`src/rtl/uart_receiver.sv`:
```
// uart_receiver: 8N1 asynchronous serial receiver.
// Ports:
//   clk        system clock
//   rst_n      asynchronous active-low reset
//   rx         serial line, idle high, asynchronous to clk
//   data_out   last correctly received byte (LSB = first data bit)
//   data_valid one-cycle pulse, data_out has just been updated
//   frame_err  one-cycle pulse, stop bit sampled low
//   busy       high whenever a frame is in progress (state != IDLE)
module uart_receiver #(
  parameter int unsigned CLKS_PER_BIT = 10417
) (
  input  logic       clk,
  input  logic       rst_n,
  input  logic       rx,
  output logic [7:0] data_out,
  output logic       data_valid,
  output logic       frame_err,
  output logic       busy
);

  localparam int unsigned HALF_BIT = CLKS_PER_BIT / 2;
  localparam int unsigned CW       = $clog2(CLKS_PER_BIT);

  // The counter reads N-1 in cycle N of a state, so sample points compare
  // against one less than the nominal offset.
  localparam logic [CW-1:0] CNT_LAST = CW'(CLKS_PER_BIT - 1);
  localparam logic [CW-1:0] CNT_HALF = CW'(HALF_BIT - 1);

  typedef enum logic [2:0] {
    IDLE,
    START,
    DATA,
    STOP,
    BREAK_WAIT
  } state_t;

  state_t          state;
  logic            rx_q1;
  logic            rx_s;
  logic [CW-1:0]   cnt;
  logic [2:0]      bit_idx;
  logic [7:0]      shreg;

  // Two-flop synchroniser; resets to idle-high so no false start edge.
  always_ff @(posedge clk or negedge rst_n) begin
    if (!rst_n) begin
      rx_q1 <= 1'b1;
      rx_s  <= 1'b1;
    end else begin
      rx_q1 <= rx;
      rx_s  <= rx_q1;
    end
  end

  // Receive FSM with baud counter, shift register and registered outputs.
  always_ff @(posedge clk or negedge rst_n) begin
    if (!rst_n) begin
      state      <= IDLE;
      cnt        <= '0;
      bit_idx    <= '0;
      shreg      <= '0;
      data_out   <= '0;
      data_valid <= 1'b0;
      frame_err  <= 1'b0;
      busy       <= 1'b0;
    end else begin
      data_valid <= 1'b0;
      frame_err  <= 1'b0;
      cnt        <= (cnt == CNT_LAST) ? '0 : cnt + CW'(1);

      case (state)
        IDLE: begin
          cnt <= '0;
          if (!rx_s) begin
            state   <= START;
            bit_idx <= '0;
            busy    <= 1'b1;
          end
        end

        START: begin
          if (cnt == CNT_HALF) begin
            cnt <= '0;
            if (!rx_s) begin
              state <= DATA;
            end else begin
              // Start bit did not survive to mid-bit: treat as a glitch.
              state <= IDLE;
              busy  <= 1'b0;
            end
          end
        end

        DATA: begin
          if (cnt == CNT_LAST) begin
            cnt     <= '0;
            shreg   <= {rx_s, shreg[7:1]};
            bit_idx <= bit_idx + 3'd1;
            if (bit_idx == 3'd7) begin
              state <= STOP;
            end
          end
        end

        STOP: begin
          if (cnt == CNT_LAST) begin
            cnt <= '0;
            if (rx_s) begin
              data_out   <= shreg;
              data_valid <= 1'b1;
              state      <= IDLE;
              busy       <= 1'b0;
            end else begin
              frame_err <= 1'b1;
              state     <= BREAK_WAIT;
            end
          end
        end

        BREAK_WAIT: begin
          // Hold off until the line returns high so a break cannot retrigger.
          if (rx_s) begin
            cnt   <= '0;
            state <= IDLE;
            busy  <= 1'b0;
          end
        end

        default: begin
          cnt   <= '0;
          state <= IDLE;
          busy  <= 1'b0;
        end
      endcase
    end
  end

endmodule

```
`config.mk`:
```
export PLATFORM = asap7
export DESIGN_NAME = uart_receiver
export DESIGN_NICKNAME = d
export VERILOG_FILES = /design/src/rtl/uart_receiver.sv
export SDC_FILE = /design/constraint.sdc
export NUM_CORES = 1
export LEC_CHECK = 0
export BUFFER_PORTS_ARGS = -buffer_cell BUFx3_ASAP7_75t_R
export CORE_ASPECT_RATIO = 0.8
export CORE_MARGIN = 1
export CORE_UTILIZATION = 38
export CORNER = BC
export DETAILED_ROUTE_END_ITERATION = 12
export GPL_TIMING_DRIVEN = 1
export SYNTH_ARGS = -nofsm -noshare
export SYNTH_HDL_FRONTEND = slang
export SYNTH_SLANG_ARGS = --single-unit
```
`constraint.sdc`:
```
# times in ps, capacitances in fF
create_clock -name clk -period 460 [get_ports clk]
set_input_delay 69 -clock clk [delete_from_list [all_inputs] [get_ports clk]]
set_output_delay 69 -clock clk [all_outputs]
set_load 2 [all_outputs]
```
==> run summary, run 1 <==
Cell Area, Synth -> 31.29 um2
total CTS buffers -> 5
DRC -> 0
routed vias/inst -> 6.057
Boundary Pins -> 14
status -> finished, final reports clean
Max-Cap Viols -> 0
vias in the first global route -> 1715
period utilization -> 54.23%
WL final -> 460 um
nets@finish -> 259
Clock Path Buffers -> 2
1st-iter DRT viols -> 33
async set-reset flop share out of synthesis -> 100.0%
count of final setup violators -> 0
most frequent cell after synthesis -> DFFASRHQNx1
CTS root buf -> BUFx2
total number of vias -> 1902
most area-hungry cell type in the Yosys netlist -> DFFASRHQNx1
Post-CTS Setup Bufs -> 0
largest net degree at the start of global routing -> 42
Worst Hold Class -> input port to register
clock slew at reported path FFs -> 28 ps
largest cells by area after synthesis -> DFFASRHQNx1, NAND2x1, AND2x2
Worst EP required -> 487 ps
Worst Tran Pin Value -> 111.2 ps
final hold vios -> 0
cell chain of the critical path -> INVx1 > OR3x1 > AO31x2 > AOI211x1 > AND3x2
final hold slack -> 25.19 ps
area of the multi-input gates -> 13.53 um2
CTS tree -> done
syn_area_per_cell -> 0.1519 um2
Fill cells -> 415
All-Layer GR Usage -> 4.855%
routability cong. -> 0.5399
Post-Synthesis Cells -> 206
die height -> 10.12 um
fmax -> 4009 MHz
drt pass-1 iters -> 4
clock period minus worst slack -> 249.4 ps
clock net sink count -> 41
Worst Path Arrival -> 276 ps
VDD IR-drop max -> 1.305 mV
share of layout cells above drive strength 1 -> 26.17%
H-tree depth -> 2
Clk Latency, worst-skew pair -> 40 ps
Post-CTS Hold Fix Bufs -> 0
post-route ant nets -> 0
drt wl/cell -> 1.465 um
most common library cells after synthesis -> DFFASRHQNx1, INVx1, NAND2x1
CTS resizes -> 0
crit path capture type -> register
Die W -> 12.15 um
global-route wire length before repair -> 786 um
die footprint -> 122.9 um2
Initial Util -> 39.57%
kind of critical path -> register to register
Setup crit start kind -> register
Seq/Total Area, Yosys -> 49.67%
number of diodes -> 0
P&R area growth vs syn -> 13.61%
Cell variety after synth -> 35
core box area -> 79.07 um2
clk_skew -> 3.957 ps
Worst path slowest cell -> DFFASRHQNx1
GRT overflow -> 0
hpwl dp -> 319.4 um
Slew Viols, Final -> 0
Ys Warns -> 1
Worst path max stage delay -> 69 ps
critical path's top delay family -> flip-flops
post-synth top area share -> 49.67%
Pwr Density -> 4494 nW/um2
register area -> 15.54 um2
RSZ-0062 raised after global routing -> false
Port Buffer Count -> 13
dominant synthesized flop cell -> DFFASRHQNx1
Leakage -> 17.98 nW
Site Rows -> 29
worst path bufs/invs -> 1
Slew headroom -> 65.24%
largest fanout on the critical path -> 14
setup TNS -> 0 ps
Yosys reg bits -> 41
flip-flops by register name, indices dropped and copies added (netlist names):
signal,flops
cnt,14
data_out,8
shreg,8
bit_idx,3
state,3
busy,1
data_valid,1
frame_err,1
rx_q1,1
rx_s,1
layer usage:
layer	wire length [um]	up-vias	part of all wire [%]	global-route usage [%]
M3	215	61	47	8.569
M2	209	1085	45	12.24
M1	-	742	-	-
M5	10	0	2.2	1.425
M7	0	-	0	0
M6	0	0	0	0
M4	24	14	5.2	1.648
path summary, 6_finish.rpt:
kind	startpoint	endpoint	slack, ps	depth (start not counted)
worst max-delay path	state[1]	cnt[11]	211	5
worst min-delay path	rx	rx_q1	25	1
worst max register to register	state[1]	cnt[11]	211	5
worst min register to register	rx_q1	rx_s	31	1
max in group asynchronous	rst_n	rx_s	380	1
min in group asynchronous	rst_n	cnt[9]	36	1
worst reg2reg max path, stage delays in order, from the launching register on:
cell	delay (ps)
DFFASRHQNx1	69
INVx1	35
OR3x1	30
AO31x2	17
AOI211x1	48
AND3x2	38
layout make-up:
type	count	area share, %
clock buffers	6	1.682
clock inverters	1	0.2051
inverters	27	3.322
multi-input cells	127	38.06
flip-flops and latches	41	43.72
well taps	58	4.758
tie cells	41	5.045
repair buffers	13	3.199
through the flow:
| stage | total power, mW | cell area (um2) | setup slack [ps] | instances | util (%) |
|---|---|---|---|---|---|
| after global routing | 0.1655 | 35.55 | 200.3 | 314 | 44.96 |
| after CTS | 0.1617 | 35.55 | 212.2 | 314 | 44.96 |
| final | 0.1598 | 35.55 | 210.6 | 314 | 44.96 |
| after detailed placement | 0.08777 | 34.88 | 218.5 | 307 | 44.11 |
| after global placement | 0.08776 | 34.88 | 222.2 | 307 | 44.11 |
| after floorplan | 0.08448 | 33.04 | 244.3 | 246 | - |
cells in the final DEF (no fill, tap or decap), drive strengths merged, types with 4 or more instances in the layout:
cell | netlist | final
INV | 27 | 28
AOI21 | 10 | 10
XNOR2 | 4 | 4
NAND2 | 21 | 21
AND2 | 17 | 17
OR2 | 4 | 4
OA21 | 10 | 10
AND4 | 7 | 7
AND3 | 17 | 17
OR4 | 6 | 6
AO21 | 4 | 4
TIEHI | 1 | 41
DFFASRHQN | 41 | 41
OR3 | 7 | 7
BUF | 10 | 19
power breakdown:
group          internal (mW)  switching [mW]
Sequential            0.0779        0.000440
Combinational       0.000759         0.00603
Clock                 0.0307          0.0439
cell families after synthesis:
| kind of cell | share of synthesized area (%) |
|---|---|
| AND/OR/NAND/NOR | 28.61 |
| flip-flops | 49.67 |
| XOR/XNOR | 2.563 |
| other | 0.1398 |
| buffers and inverters | 6.943 |
| AO/OA/AOI/OAI | 12.07 |
Note: power is estimated with default switching activity, not from simulation.
==> run 2, diff against run 1 <==
==> constraint.sdc (replaced) <==
# times in ps, capacitances in fF
create_clock -name clk -period 230 [get_ports clk]
set_input_delay 34.5 -clock clk [delete_from_list [all_inputs] [get_ports clk]]
set_output_delay 34.5 -clock clk [all_outputs]
set_load 2 [all_outputs]
==> run 2 against run 1 <==
Compared with the run above:
- final cell count grew 4.8%
- routed wire length is 1.5% higher
- core utilization is 1.5 points higher
- die area did not move
- sequential cell count unchanged
- fmax is 21% higher
- combinational power up 110%
- clock-buffer cell count unchanged
- critical path depth is the same
- non-clock buffer count up 14
- clock power grew 97%
- sequential share of layout area decreased by 1.5 points
- highest routed layer unchanged
==> run summary, run 2 (same netlist as run 1, synthesis figures left out) <==
hpwl dp -> 346.2 um (+8.4%)
global-route wire length before repair -> 807 um (+2.7%)
P&R area growth vs syn -> 17.52%
VDD IR-drop max -> 2.688 mV (+110%)
Pwr Density -> 8648 nW/um2 (+92%)
Fill cells -> 400 (-3.6%)
Worst EP required -> 257 ps (-229 ps)
crit path capture type -> register
H-tree depth -> 2 (unchanged)
routed vias/inst -> 5.921 (-2.3%)
die height -> 10.12 um (unchanged)
commonest cells after routing, fill and taps aside -> DFFASRHQNx1, TIEHIx1, INVx1
1st-iter DRT viols -> 41 (+24%)
Worst Hold Class -> input port to async pin
pre-CTS setup slack -> 26.80 ps (-191.7 ps)
Layout Cells excl Fill -> 329 (+4.8%)
NetSw -> 105.6 uW (+110%)
CTS tree -> done
Largest regs -> cnt (14), data_out (8), shreg (8)
Switching Share -> 33.22% (+1.7 points)
clk_skew -> 4.205 ps (+0.2475 ps)
Max-Cap Viols -> 0 (unchanged)
DRC -> 0 (unchanged)
clock net sink count -> 41 (unchanged)
Reg-to-Reg Start -> cnt[0]
Biggest register -> cnt
total number of vias -> 1948 (+2.4%)
Die W -> 12.15 um (unchanged)
final hold slack -> 1.494 ps (-23.70 ps)
RSZ-0062 raised after global routing -> false
share of layout cells above drive strength 1 -> 30.26% (+4.1 points)
total CTS buffers -> 5 (unchanged)
count of final setup violators -> 0 (unchanged)
Clk pwr share -> 46.2% (-0.5 points)
Slew Viols, Final -> 0 (unchanged)
Gate power share -> 4.5% (+0.2 points)
Leakage -> 19.88 nW (+11%)
clock slew at reported path FFs -> 27 ps (about the same)
CP Launch Point -> cnt[0]
Clock Path Buffers -> 2 (unchanged)
Worst Path Arrival -> 234 ps (-42 ps)
largest fanout on the critical path -> 5 (-9)
routability cong. -> 0.5528 (+2.4%)
GRT overflow -> 0 (unchanged)
Initial Util -> 39.57% (unchanged)
WL final -> 467 um (+1.5%)
Port Buffer Count -> 13 (unchanged)
Setup crit start kind -> register
kind of critical path -> register to register
vias in the first global route -> 1806 (+5.3%)
status -> finished, final reports clean
CTS root buf -> BUFx2
fin worst setup slack -> 23.59 ps (-187.0 ps)
Slew headroom -> 67.94% (+2.7 points)
nets@finish -> 273 (+5.4%)
Worst Tran Pin Value -> 102.6 ps (-8.644 ps)
max FFs per register -> 14 (unchanged)
drt wl/cell -> 1.419 um (-3.1%)
Flop pwr share -> 49.3% (+0.3 points)
core box area -> 79.07 um2 (unchanged)
die footprint -> 122.9 um2 (unchanged)
All-Layer GR Usage -> 4.999% (+0.14 points)
Tot Pwr -> 318.0 uW (+99%)
drt pass-1 iters -> 3 (-1)
Clk Latency, worst-skew pair -> 40 ps (about the same)
post-placement cell count -> 319 (+3.9%)
Boundary Pins -> 14 (unchanged)
clock period minus worst slack -> 206.4 ps (-43.03 ps)
final hold vios -> 0 (unchanged)
post-route ant nets -> 0 (unchanged)
number of diodes -> 0 (unchanged)
Site Rows -> 29 (unchanged)
CTS resizes -> 0 (unchanged)
largest net degree at the start of global routing -> 42 (unchanged)
period utilization -> 89.75% (+36 points)
Int Pwr -> 212.3 uW (+94%)
setup TNS -> 0 ps (unchanged)
fmax -> 4845 MHz (+21%)
-- run 2: area by class of cell --
type | instances | area [um2] | share of cell area [%]
tie cells | 41 | 1.793 | 4.877
clock buffers | 6 | 0.5395 | 1.467
clock inverters | 2 | 0.1604 | 0.4362
repair buffers | 27 | 2.333 | 6.344
multi-input cells | 127 | 13.53 | 36.80
flip-flops and latches | 41 | 15.54 | 42.27
inverters | 27 | 1.181 | 3.212
well taps | 58 | 1.691 | 4.600
-- run 2: worst paths after layout --
path                            to  slack (ps)  depth (start not counted)
min in group clk             rx_q1          14                          3
hold / removal              cnt[7]           1                          1
setup reg to reg           cnt[11]          24                          5
hold reg to reg               rx_s          32                          1
setup / recovery           cnt[11]          24                          5
max in group asynchronous     rx_s         185                          1
-- run 2: repair_timing --
action,CTS,global route
setup buffers,0,0
hold buffers,1,1
endpoints found under the hold margin,1,1
-- run 2: metrics by stage --
stage	area, um2	utilization (%)
2_1_floorplan	33.04	-
3_3_place_gp	35.93	45.44
3_5_place_dp	35.93	45.44
5_1_grt	36.77	46.51
6_report	36.77	46.51
4_1_cts	36.70	46.41
-- run 2: routing by layer --
metal | routed length (um) | global-route usage, % | share of wire (%) | vias up
M7 | 0 | 0 | 0 | -
M6 | 0 | 0 | 0 | 0
M5 | 11 | 1.425 | 2.4 | 0
M4 | 31 | 1.648 | 6.6 | 18
M3 | 216 | 9.521 | 46 | 71
M2 | 207 | 11.85 | 44 | 1088
M1 | - | - | - | 771
-- run 2: power groups by stage --
stage          Combinational, mW  Clock (mW)  Sequential [mW]
2_1_floorplan            0.00716           0            0.162
3_3_place_gp              0.0136           0            0.162
3_5_place_dp              0.0136           0            0.162
4_1_cts                   0.0140       0.150            0.157
5_1_grt                   0.0156       0.158            0.157
6_report                  0.0144       0.147            0.157
-- run 2: worst max-delay path, cell delays in order (launching register included) --
cell,delay [ps]
DFFASRHQNx1,52
OR5x2,42
OR4x2,38
OR4x1,32
NAND2x1,9
AND3x2,21
==> run 3, diff against run 2 <==
--- a/config.mk
+++ b/config.mk
@@ -5,7 +5,9 @@
 export SDC_FILE = /design/constraint.sdc
 export NUM_CORES = 1
 export LEC_CHECK = 0
+export ABC_AREA = 1
 export BUFFER_PORTS_ARGS = -buffer_cell BUFx3_ASAP7_75t_R
+export CAP_MARGIN = 10
 export CORE_ASPECT_RATIO = 0.8
 export CORE_MARGIN = 1
 export CORE_UTILIZATION = 38
==> run 3 against run 2 <==
Compared with the run above:
- the flow now finishes with violations (negative hold slack)
- synthesized cell count increased by 22%
- largest cell class is now multi-input gates
- power increased by 5.8%
- critical path type unchanged
- clock-buffer cell count decreased by 1
==> run summary, run 3 <==
status -> finished, violations left
violated checks -> negative hold slack
Site Rows -> 32 (+10%)
Post-Route Utilization -> 44.65% (-1.9 points)
routed vias/inst -> 5.689 (-3.9%)
Clock Path Buffers -> 2 (unchanged)
CTS root buf -> BUFx4
most area-hungry cell type in the Yosys netlist -> DFFASRHQNx1
GRT Max-Usage Layer -> M2
Cell Area, Synth -> 36.63 um2 (+17%)
die height -> 10.78 um (+6.6%)
Ys Warns -> 1 (unchanged)
largest fanout on the critical path -> 16 (+11)
Port Buffer Count -> 13 (unchanged)
1st-iter DRT viols -> 41 (unchanged)
Setup crit start kind -> register
post-synth top area share -> 42.44% (-7.2 points)
global-route wire length before repair -> 928 um (+15%)
Die W -> 12.98 um (+6.8%)
GRT overflow -> 0 (unchanged)
crit path capture type -> register
fmax -> 4837 MHz (-0.16%)
max FFs per register -> 14 (unchanged)
period utilization -> 89.89% (+0.14 points)
Seq/Total Area, Yosys -> 42.44% (-7.2 points)
post-route ant nets -> 0 (unchanged)
WL final -> 529 um (+13%)
most frequent cell after synthesis -> DFFASRHQNx1
commonest cells after routing, fill and taps aside -> DFFASRHQNx1, TIEHIx1, INVx1
Cell variety after synth -> 29 (-17%)
largest net degree at the start of global routing -> 42 (unchanged)
Boundary Pins -> 14 (unchanged)
most common library cells after synthesis -> DFFASRHQNx1, INVx1, NAND2x1, NOR2x1, OAI21x1
Slew Viols, Final -> 0 (unchanged)
Initial Util -> 38.86% (-0.71 points)
clock slew at reported path FFs -> 22 ps (-5 ps)
M4 Use GR -> 1.438% (-0.21 points)
total number of vias -> 2162 (+11%)
Max-Cap Viols -> 0 (unchanged)
count of final setup violators -> 0 (unchanged)
Post-Synthesis Cells -> 252 (+22%)
Slew headroom -> 68.69% (+0.75 points)
P&R area growth vs syn -> 14.89%
hpwl dp -> 405.6 um (+17%)
core box area -> 94.25 um2 (+19%)
Largest regs -> cnt (14), data_out (8), shreg (8)
drt pass-1 iters -> 2 (-1)
Leakage -> 22.21 nW (+12%)
async set-reset flop share out of synthesis -> 100.0% (unchanged)
grt M3 use -> 9.214% (-0.31 points)
nets@finish -> 318 (+16%)
DRC -> 0 (unchanged)
number of diodes -> 0 (unchanged)
RSZ-0062 raised after global routing -> false
Clk Latency, worst-skew pair -> 44 ps (+4 ps)
Worst EP required -> 260 ps (+3 ps)
final design area excluding fillers -> 42.08 um2 (+14%)
setup TNS -> 0 ps (unchanged)
Worst Path Arrival -> 237 ps (+3 ps)
clock net sink count -> 41 (unchanged)
clk_skew -> 3.643 ps (-0.5617 ps)
total CTS buffers -> 5 (unchanged)
Yosys reg bits -> 41 (unchanged)
Biggest register -> cnt
vias in the first global route -> 2005 (+11%)
Pwr Density -> 7993 nW/um2 (-7.6%)
clock period minus worst slack -> 206.7 ps (+0.3293 ps)
drt wl/cell -> 1.392 um (-1.9%)
Worst Tran Pin Value -> 100.2 ps (-2.391 ps)
grt M2 use -> 13.15% (+1.3 points)
VDD IR-drop max -> 3.647 mV (+36%)
CTS tree -> done
All-Layer GR Usage -> 5.152% (+0.15 points)
die footprint -> 139.9 um2 (+14%)
DP Area -> 41.13 um2 (+14%)
CTS resizes -> 0 (unchanged)
largest cells by area after synthesis -> DFFASRHQNx1, OAI21x1, NOR2x2
dominant synthesized flop cell -> DFFASRHQNx1
kind of critical path -> register to register
final hold vios -> 3 (+3)
H-tree depth -> 2 (unchanged)
final hold slack -> -0.8800 ps (-2.374 ps)
routability cong. -> 0.5475 (-0.96%)
Worst Hold Class -> input port to async pin
syn_area_per_cell -> 0.1453 um2 (-4.3%)
share of layout cells above drive strength 1 -> 27.85% (-2.4 points)
==> run 3: cell types whose count changed in the layout (fill, tap and decap cells not counted), sizes merged, moves of 4 or more <==
cell,before,now
NOR2,3,36
INV,29,51
OAI21,2,18
AO21,4,17
OA21,10,0
AND3,17,8
NAND2,21,30
OR3,7,0
BUF,33,27
NOR3,1,6
AND2,17,13
AOI21,10,6
NAND3,3,7
==> run 3: what timing repair did <==
action / CTS / global route
endpoints found under the hold margin: 1 / 0
hold buffers: 2 / 0
setup buffers: 0 / 0
==> run 3: path summary, 6_finish.rpt <==
check,from,end,slack [ps],cells after the start
worst max-delay path,cnt[3],shreg[5],23,8
worst min-delay path,rst_n,data_out[4],-0.9,1
worst max register to register,cnt[3],shreg[5],23,8
worst min register to register,rx_q1,rx_s,30,1
max in group asynchronous,rst_n,rx_q1,183,1
min in group clk,rx,rx_q1,11,3
==> run 3: through the flow <==
step / instances / worst slack, ps / power [mW]
floorplan: 292 / 32.05 / 0.1695
global placement: 370 / 30.59 / 0.1764
detailed placement: 370 / 29.59 / 0.1764
CTS: 380 / 27.13 / 0.3419
global route: 380 / 18.29 / 0.3492
finish: 380 / 23.26 / 0.3363
==> run 3: routing by layer <==
layer | part of all wire (%) | routed length, um
M2 | 48 | 252
M3 | 44 | 235
M4 | 5.3 | 28
M5 | 2.3 | 12
M6 | 0 | 0
M7 | 0 | 0
==> run 3: final cells by class <==
class,count,area [um2]
clock inverters,3,0.2916
fillers,481,52.17
tie cells,41,1.793
flip-flops and latches,41,15.54
well taps,64,1.866
multi-input cells,156,17.82
inverters,48,2.304
clock buffers,5,0.5103
repair buffers,22,1.954
==> run 3: where the power goes <==
group | switching [mW] | internal, mW
Sequential | 0.000645 | 0.156
Combinational | 0.0131 | 0.00229
Clock | 0.102 | 0.0624
==> run 3: logic make-up after synthesis <==
logic type	share of synthesized area, %
other	0.1194
buffers and inverters	8.798
AND/OR/NAND/NOR	33.76
flip-flops	42.44
AO/OA/AOI/OAI	12.26
XOR/XNOR	2.627
==> run 3: critical path, stage by stage (launching register included) <==
cell and delay [ps]:
DFFASRHQNx1 63, NAND2x2 21, INVx1 9, NAND2x1 9, NOR2x1 12, NAND2x2 19, NOR2x2 27, NOR2x1 12
AO21x2 14
